$ cat config.mk
export PLATFORM = asap7
export DESIGN_NAME = sub_share_arbiter
export DESIGN_NICKNAME = d
export VERILOG_FILES = /design/src/rtl/sub_arb_pkg.sv /design/src/rtl/n_bit_subtractor.sv /design/src/rtl/rr_grant.sv /design/src/rtl/sub_share_arbiter.sv
export SDC_FILE = /design/constraint.sdc
export NUM_CORES = 1
export LEC_CHECK = 0
export BUFFER_PORTS_ARGS = -buffer_cell BUFx2_ASAP7_75t_R
export CORE_ASPECT_RATIO = 2
export CORE_UTILIZATION = 50
export CORNER = TC
export CTS_BUF_LIST = BUFx8_ASAP7_75t_R BUFx16f_ASAP7_75t_R
export CTS_CLUSTER_SIZE = 28
export DETAILED_ROUTE_END_ITERATION = 10
export HOLD_SLACK_MARGIN = 8.0
export PLACE_DENSITY_LB_ADDON = 0.2
export REMOVE_ABC_BUFFERS = 1
export SYNTH_ARGS = -nofsm -noshare
export SYNTH_HDL_FRONTEND = slang
export SYNTH_SLANG_ARGS = --single-unit
$ cat constraint.sdc
# times in ps, capacitances in fF
create_clock -name clk -period 940 [get_ports clk]
set_input_delay 188 -clock clk [delete_from_list [all_inputs] [get_ports clk]]
set_output_delay 188 -clock clk [all_outputs]
set_load 1 [all_outputs]
$ cat src/rtl/sub_arb_pkg.sv
// Shared defaults and helpers for the shared-subtractor arbiter.
// Holds width defaults, the ID width helper and the response field layout.
package sub_arb_pkg;

  localparam int unsigned DefNumReq      = 4;
  localparam int unsigned DefInDataWidth = 8;

  // ID width for n requesters; never narrower than one bit.
  function automatic int unsigned id_width(input int unsigned n);
    return (n <= 1) ? 1 : $clog2(n);
  endfunction

  // Response layout is {borrow_out, difference}: borrow sits just above the difference.
  function automatic int unsigned rsp_borrow_idx(input int unsigned in_width);
    return in_width;
  endfunction

endpackage

$ cat src/rtl/n_bit_subtractor.sv
// Unsigned ripple-borrow subtractor: diff = in1 - in2 - cin, bout set on underflow.
module n_bit_subtractor #(
  parameter int unsigned N = 8
) (
  input  logic [N-1:0] in1,
  input  logic [N-1:0] in2,
  input  logic         cin,
  output logic [N-1:0] diff,
  output logic         bout
);

  logic [N:0] br;

  always_comb begin
    br    = '0;
    diff  = '0;
    br[0] = cin;
    for (int i = 0; i < int'(N); i++) begin
      diff[i]  = in1[i] ^ in2[i] ^ br[i];
      br[i+1]  = (~in1[i] & in2[i]) | (~in1[i] & br[i]) | (in2[i] & br[i]);
    end
  end

  assign bout = br[N];

endmodule

$ cat src/rtl/rr_grant.sv
// Round-robin grant search starting at rr_ptr, wrapping at NUM_REQ-1.
// grant is one-hot and gated by en; grant_idx/grant_valid are not.
module rr_grant #(
  parameter int unsigned NUM_REQ  = 4,
  parameter int unsigned ID_WIDTH = 2
) (
  input  logic [NUM_REQ-1:0]  req_valid,
  input  logic [ID_WIDTH-1:0] rr_ptr,
  input  logic                en,
  output logic [NUM_REQ-1:0]  grant,
  output logic [ID_WIDTH-1:0] grant_idx,
  output logic                grant_valid
);

  logic [ID_WIDTH-1:0] cand;

  always_comb begin
    grant_idx   = '0;
    grant_valid = 1'b0;
    cand        = rr_ptr;
    for (int unsigned k = 0; k < NUM_REQ; k++) begin
      if (!grant_valid && req_valid[cand]) begin
        grant_valid = 1'b1;
        grant_idx   = cand;
      end
      cand = (cand == ID_WIDTH'(NUM_REQ - 1)) ? '0 : cand + 1'b1;
    end
  end

  always_comb begin
    grant = '0;
    if (en && grant_valid) begin
      grant[grant_idx] = 1'b1;
    end
  end

endmodule

$ cat src/rtl/sub_share_arbiter.sv
// Round-robin arbiter sharing one subtractor among NUM_REQ requesters.
// Result and requester ID are held in a single-entry output register with backpressure.
module sub_share_arbiter
  import sub_arb_pkg::*;
#(
  parameter int unsigned NUM_REQ       = DefNumReq,
  parameter int unsigned IN_DATAWIDTH  = DefInDataWidth,
  parameter int unsigned OUT_DATAWIDTH = IN_DATAWIDTH + 1,
  parameter int unsigned ID_WIDTH      = id_width(NUM_REQ)
) (
  input  logic                            clk,
  input  logic                            rst_n,
  input  logic [NUM_REQ-1:0]              req_valid,
  output logic [NUM_REQ-1:0]              req_ready,
  input  logic [NUM_REQ*IN_DATAWIDTH-1:0] req_in1,
  input  logic [NUM_REQ*IN_DATAWIDTH-1:0] req_in2,
  input  logic [NUM_REQ-1:0]              req_cin,
  output logic                            rsp_valid,
  input  logic                            rsp_ready,
  output logic [ID_WIDTH-1:0]             rsp_id,
  output logic [OUT_DATAWIDTH-1:0]        rsp_data
);

  localparam int unsigned BorrowIdx = rsp_borrow_idx(IN_DATAWIDTH);

  logic                     rsp_valid_q;
  logic [ID_WIDTH-1:0]      rsp_id_q;
  logic [OUT_DATAWIDTH-1:0] rsp_data_q;
  logic [ID_WIDTH-1:0]      rr_ptr_q;

  logic                     accept;
  logic [NUM_REQ-1:0]       grant;
  logic [ID_WIDTH-1:0]      grant_idx;
  logic                     grant_valid;
  logic                     fire;
  logic [IN_DATAWIDTH-1:0]  sel_in1;
  logic [IN_DATAWIDTH-1:0]  sel_in2;
  logic                     sel_cin;
  logic [IN_DATAWIDTH-1:0]  diff;
  logic                     bout;
  logic [OUT_DATAWIDTH-1:0] rsp_data_d;
  logic [ID_WIDTH-1:0]      rr_ptr_d;

  // Slot is free or draining this cycle.
  assign accept = ~rsp_valid_q | rsp_ready;
  assign fire   = accept & grant_valid;

  // rst_n gates en so req_ready is forced low while reset is held.
  rr_grant #(
    .NUM_REQ  (NUM_REQ),
    .ID_WIDTH (ID_WIDTH)
  ) u_rr_grant (
    .req_valid   (req_valid),
    .rr_ptr      (rr_ptr_q),
    .en          (accept & rst_n),
    .grant       (grant),
    .grant_idx   (grant_idx),
    .grant_valid (grant_valid)
  );

  assign req_ready = grant;

  assign sel_in1 = req_in1[32'(grant_idx) * IN_DATAWIDTH +: IN_DATAWIDTH];
  assign sel_in2 = req_in2[32'(grant_idx) * IN_DATAWIDTH +: IN_DATAWIDTH];
  assign sel_cin = req_cin[grant_idx];

  n_bit_subtractor #(
    .N (IN_DATAWIDTH)
  ) u_sub (
    .in1  (sel_in1),
    .in2  (sel_in2),
    .cin  (sel_cin),
    .diff (diff),
    .bout (bout)
  );

  always_comb begin
    rsp_data_d                     = '0;
    rsp_data_d[IN_DATAWIDTH-1:0]   = diff;
    rsp_data_d[BorrowIdx]          = bout;
  end

  assign rr_ptr_d = (grant_idx == ID_WIDTH'(NUM_REQ - 1)) ? '0 : grant_idx + 1'b1;

  always_ff @(posedge clk or negedge rst_n) begin
    if (!rst_n) begin
      rsp_valid_q <= 1'b0;
      rsp_id_q    <= '0;
      rsp_data_q  <= '0;
      rr_ptr_q    <= '0;
    end else if (fire) begin
      rsp_valid_q <= 1'b1;
      rsp_id_q    <= grant_idx;
      rsp_data_q  <= rsp_data_d;
      rr_ptr_q    <= rr_ptr_d;
    end else if (accept) begin
      rsp_valid_q <= 1'b0;
    end
  end

  assign rsp_valid = rsp_valid_q;
  assign rsp_id    = rsp_id_q;
  assign rsp_data  = rsp_data_q;

endmodule

# ---- Word-level counts from Yosys, hierarchy flattened
# Cells that the tools add are included.
dict set report op_classes {
  n_reduce_logical 9
  order_cmp 6
  n_eq_ne 4
  shift 2
  muxes 27
  bitwise_logic 68
  n_addsub 4
}
# op count
set op_table {}
lappend op_table {{32-bit by 6-bit indexed part select with 8-bit output} 2}
lappend op_table {{1-bit bitwise AND} 26}
lappend op_table {{1-bit OR} 17}
lappend op_table {{2-bit two-way mux} 8}
lappend op_table {{1-bit bitwise XOR} 16}
lappend op_table {{2-bit by 3-bit < comparator with 1-bit output, second input constant} 5}
lappend op_table {{1-bit two-way mux} 12}
lappend op_table {{1-bit binary-select mux with 2-bit select} 5}
lappend op_table {{1-bit NOT} 9}
lappend op_table {{2-bit by 1-bit adder with 2-bit output, second input constant} 4}
lappend op_table {{2-bit equality test, second input constant} 4}
lappend op_table {{1-bit logical AND} 5}
lappend op_table {{4-bit two-way mux} 1}
lappend op_table {{1-bit zero test} 3}
lappend op_table {{1-bit demux with 2-bit select} 1}
lappend op_table {{2-bit by 1-bit >= comparator with 1-bit output, second input constant} 1}
lappend op_table {{2-bit nonzero test} 1}
dict set report word_totals {
  elab_cells 124
  output_inout_bits 16
  inputBits 75
  register_bits 14
}

# ---- Logic depth before layout (Yosys ltp)
dict set report depth {
  word_depth 38
  mapped_depth 22
  mapped_depth_nobuf 20
}

# ---- Modules after synthesis
# Synthesis repeated with hierarchy kept, for this count alone.
dict set report unflattened {
  hier_cells 243
  hier_area_um2 27.367
}
# mod area_per_inst_um2 cells_each n_inst seq_area_each_um2
set modules_own_cells {}
lappend modules_own_cells {sub_share_arbiter 22.060 193 1 5.307}
lappend modules_own_cells {n_bit_subtractor 2.799 24 1 0.000}
lappend modules_own_cells {rr_grant 2.508 26 1 0.000}

# ---- Least setup slack after synthesis
# No wires, ideal clock.
dict set report synth_timing {
  path_kind {input-to-reg}
  start {input port req_valid[1]}
  end {register rsp_data_q[7], in the netlist rsp_data[7]}
  arrival_time_ps 740.0
  path_stages 21
  n_path_buf 1
  setup_ps 18.8
  setup_slack_ps 181.1
  path_cell_list {INVx1 AOI221x1 OAI21x1 BUFx6f AO211x2 OA31x2 FAx1 FAx1 INVx1 FAx1 INVx1 FAx1 INVx1 FAx1 INVx1 FAx1 INVx1 FAx1 FAx1 NAND2x1 OA21x2}
}
dict set report synth_between {
  elab_chain_len 36
}
# element line
set synth_rtl {}
lappend synth_rtl {{from (decl)} sub_share_arbiter.sv:13} ;# input logic [NUM_REQ-1:0] req_valid,
lappend synth_rtl {{1-bit binary-select mux with 2-bit select} rr_grant.sv:22} ;# if (!grant_valid && req_valid[cand]) begin
lappend synth_rtl {{1-bit two-way mux (not written as such)} rr_grant.sv:22}
lappend synth_rtl {{1-bit two-way mux} rr_grant.sv:22}
lappend synth_rtl {{1-bit zero test} rr_grant.sv:22}
lappend synth_rtl {{1-bit logical AND} rr_grant.sv:22}
lappend synth_rtl {{1-bit two-way mux} rr_grant.sv:22}
lappend synth_rtl {{1-bit zero test} rr_grant.sv:22}
lappend synth_rtl {{1-bit logical AND} rr_grant.sv:22}
lappend synth_rtl {{[16 not listed]} -}
lappend synth_rtl {{1-bit OR (2 in series)} n_bit_subtractor.sv:20} ;# br[i+1] = (~in1[i] & in2[i]) | (~in1[i] & br[i]) | (in2[i] & br[i]);
lappend synth_rtl {{1-bit bitwise AND} n_bit_subtractor.sv:20}
lappend synth_rtl {{1-bit OR (2 in series)} n_bit_subtractor.sv:20}
lappend synth_rtl {{1-bit bitwise AND} n_bit_subtractor.sv:20}
lappend synth_rtl {{1-bit OR (2 in series)} n_bit_subtractor.sv:20}
lappend synth_rtl {{1-bit bitwise AND} n_bit_subtractor.sv:20}
lappend synth_rtl {{1-bit OR (2 in series)} n_bit_subtractor.sv:20}
lappend synth_rtl {{1-bit bitwise XOR} n_bit_subtractor.sv:19} ;# diff[i] = in1[i] ^ in2[i] ^ br[i];
lappend synth_rtl {{to (signal assigned)} sub_share_arbiter.sv:94} ;# rsp_data_q <= rsp_data_d;
lappend synth_rtl {{to (decl)} sub_share_arbiter.sv:28} ;# logic [OUT_DATAWIDTH-1:0] rsp_data_q;
# Parallel ways exist; a longest one is shown, timed or not. The select of a mux whose other input is x is not followed.
# A chain may end at the register's enable or synchronous reset.

# ---- Final worst setup path
dict set report layout_timing {
  start {input port req_valid[2]}
  end {register rsp_data_q[7], in the netlist rsp_data[7]}
}
# The elaborated chain is that of the path after synthesis.

==> summary.md <==
| Metric | Value |
|---|---|
| Final setup margin | `137.3 ps` |
| Vias per inst | `6.033` |
| Logic pwr share | `0.751` |
| DRC | `0` |
| Worst slack at placement | `98.90 ps` |
| Worst setup EP type | `flop` |
| WL/cell | `1.681 µm` |
| GPL Wtd Cong | `0.5213` |
| Worst rel slew slack | `0.5648` |
| FMAX | `1.246 GHz` |
| Crit-path max cell delay | `82 ps` |
| Tmin final | `802.7 ps` |
| CP cell instances | `BUFx2 > NAND2x1 > OA211x2 > OAI21x1 > BUFx3 > AO211x2 > NAND2x1 > FAx1 > INVx1 > FAx1 > INVx1 > FAx1 > INVx1 > FAx1 > INVx1 > FAx1 > INVx1 > FAx1 > FAx1 > NAND2x1 > OA21x2` |
| # H-tree levels | `1` |
| DRT antenna net count | `0` |
| Hold Buf Count CTS | `0` |
| Clock Latency Late Sink | `44 ps` |
| Die span in x | `7.187 µm` |
| P_sw | `88.82 µW` |
| Worst path arrival time | `829 ps` |
| Ranking of synthesized cells by area | `AO211x2 23%, DFFASRHQNx1 20%, OA211x2 12%` |
| YS warnings | `1` |
| Detailed-route via count | `2178` |
| Initial Util | `0.5114` |
| Worst R2R Start | `rr_ptr_q[1]` |
| Dominant synthesized flop cell | `DFFASRHQNx1` |
| Root buffer cell | `BUFx8` |
| 1st-iter DRT viols | `43` |
| Crit path max fanout | `28` |
| Slowest CP cell | `OAI21x1` |
| Maximum vdd drop | `2529 µV` |
| Int Pwr | `128.4 µW` |
| Post-layout util | `0.6801` |
| Yosys top cell by area | `AO211x2` |
| Worst Skew | `1.783 ps` |
| Tot Pwr | `217.3 µW` |
| Sequential share of the synthesized area | `0.1972` |
| Longest Clk Path Bufs | `2` |
| Crit share post-route | `0.8539` |
| Io pins | `91` |
| First-pass GRT wire length | `980 µm` |
| RSZ-0062 raised after global routing | `no` |
| Die height | `12.37 µm` |
| Clock transition at path regs | `13 ps` |
| Final setup fails | `0` |
| Overflow after GRT | `0` |
| # diodes | `0` |
| Setup crit start kind | `input port` |
| Worst Tran Pin Value | `139.3 ps` |
| CORE AREA | `52.63 µm²` |
| Final Hold Viols | `0` |
| Most numerous cell in the Yosys netlist | `OA211x2` |
| CTS tree | `built` |
| Sw frac | `0.4088` |
| Reg-to-reg endpoint | `rsp_data[7]` |
| Tot GR Track Use | `0.08471` |
| Clock Sinks | `14` |
| Reg power frac | `0.154` |
| Post-CTS resize count | `0` |
| Crit path required time | `966 ps` |
| Hold endpoint | `rsp_data[5]` |
| Rows | `38` |
| Worst-case reg-to-reg path depth | `20` |
| Max Cap Violations | `0` |
| Avg Cell Area, Syn | `0.1395 µm²` |
| Power per Cell Area | `6070 nW/µm²` |
| Largest net degree at the start of global routing | `30` |
| Gate count after technology mapping | `193` |
| Hold depth | `2` |
| Distinct cell type count of the synthesized netlist | `21` |
| Synth async-reset ratio | `1.000` |
| Share of layout cells above drive strength 1 | `0.6772` |
| Inserted Clock Buffers | `3` |
| Hold Crit Start | `rsp_data[5]` |
| Area growth syn-to-layout | `32.99%` |
| Crit path top cell by count | `FAx1` |
| Vias in the first global route | `2318` |
| TritonRoute pass-1 iters | `3` |
| Reg2reg setup slack | `217 ps` |
| Status | `complete, no violations` |
| Final WL | `607 µm` |
| Clock share of power | `0.095` |
| Net count, final | `369` |
| Final slew viol count | `0` |
| Hold/Removal Path Class | `reg2reg` |
| Detailed Place HPWL | `505 µm` |
| IO Port Bufs | `90` |
| Die area | `88.93 µm²` |
| Setup bufs post-CTS | `0` |
| Synthesized area | `26.92 µm²` |
| Fill cells | `317` |
| Lkg Pwr | `23.83 nW` |
| Register bit total from synthesis | `14` |
| Top cell type's share of synthesized area | `0.2254` |
| Setup TNS | `0 ps` |
| Top cells by count, synth | `28 x OA211x2, 26 x AO211x2, 24 x AND2x2, 21 x INVx1` |
| Critical path class | `in2reg` |
through the flow:
stage / hold WS (ps) / area, µm² / instances
after floorplan: 69.70 / 26.05 / 188
after detailed placement: 70.65 / 35.09 / 357
after global placement: 70.02 / 35.09 / 357
final: 69.94 / 35.79 / 361
after CTS: 70.73 / 35.79 / 361
after global routing: 72.97 / 35.79 / 361
layout make-up:
cell class	instances	area (µm²)	share of cell area
clock buffer	4	0.6998	0.01955
tap	76	2.216	0.06191
timing repair buffer	93	6.823	0.1906
sequential	14	5.307	0.1483
inverter	21	0.9185	0.02566
tie	14	0.6124	0.01711
multi-input combinational	139	19.22	0.5369
logic make-up after synthesis:
family / count (synthesis) / synth area share
other: 1 / 0.001625
and+or+nand+nor: 45 / 0.1484
adders and majority gates: 8 / 0.06067
DFF: 14 / 0.1972
AOI/OAI and AO/OA: 85 / 0.4989
xor gates and xnor gates: 1 / 0.005959
buffers and inverters: 39 / 0.08722
sequential cells by signal, summed over array words and instances (netlist names):
| name | cells |
|---|---|
| rsp_data | 9 |
| rr_ptr_q | 2 |
| rsp_id | 2 |
| rsp_valid | 1 |
worst max-delay path: cells and delay by family:
kind,cells,cell delay (ps)
AO/OA/AOI/OAI,4,208
adder cells (fa/ha/maj),7,203
buffers and inverters,7,171
AND/OR/NAND/NOR,3,42
how the worst max path moves through the flow:
stage | to | cells past startpoint | startpoint | slack [ps]
final | rsp_data[7] | 21 | req_valid[2] | 137
after global routing | rsp_data[7] | 21 | req_valid[2] | 97
after CTS | rsp_data[7] | 21 | req_valid[2] | 142
after detailed placement | rsp_data[7] | 21 | req_valid[2] | 99
after global placement | rsp_data[7] | 21 | req_valid[2] | 108
after floorplan | rsp_data[7] | 20 | req_valid[1] | 19
power by group through the flow:
stage          clock [mW]  combinational [mW]  sequential [mW]
2_1_floorplan           0               0.136           0.0333
3_3_place_gp            0               0.163           0.0336
3_5_place_dp            0               0.164           0.0338
4_1_cts            0.0207               0.165           0.0334
5_1_grt            0.0212               0.172           0.0338
6_report           0.0207               0.163           0.0334
layout by cell type, fill, tap and decap left out:
cell and n:
AOI221x1 1, AND4x1 4, BUFx8 4, OR2x2 2, AO211x2 26, INVx1 21
AO21x1 11, DFFASRHQNx1 14, OA211x2 28, BUFx3 3, NAND2x1 14, OA21x2 7
OR3x1 1, AOI21x1 1, XNOR2x2 1, FAx1 8, OA31x2 8, BUFx2 90
TIEHIx1 14, AND2x2 24, OAI21x1 3
layer usage:
| layer | vias to the layer above | part of all wire | GRT usage | wire [µm] |
|---|---|---|---|---|
| M7 | - | 0 | 0 | 0 |
| M6 | 0 | 0 | 0 | 0 |
| M5 | 0 | 0.054 | 0.02494 | 33 |
| M4 | 43 | 0.11 | 0.03381 | 65 |
| M3 | 149 | 0.54 | 0.1897 | 325 |
| M2 | 1136 | 0.30 | 0.1603 | 182 |
| M1 | 850 | - | - | - |
Power figures use the tool's default switching activity.
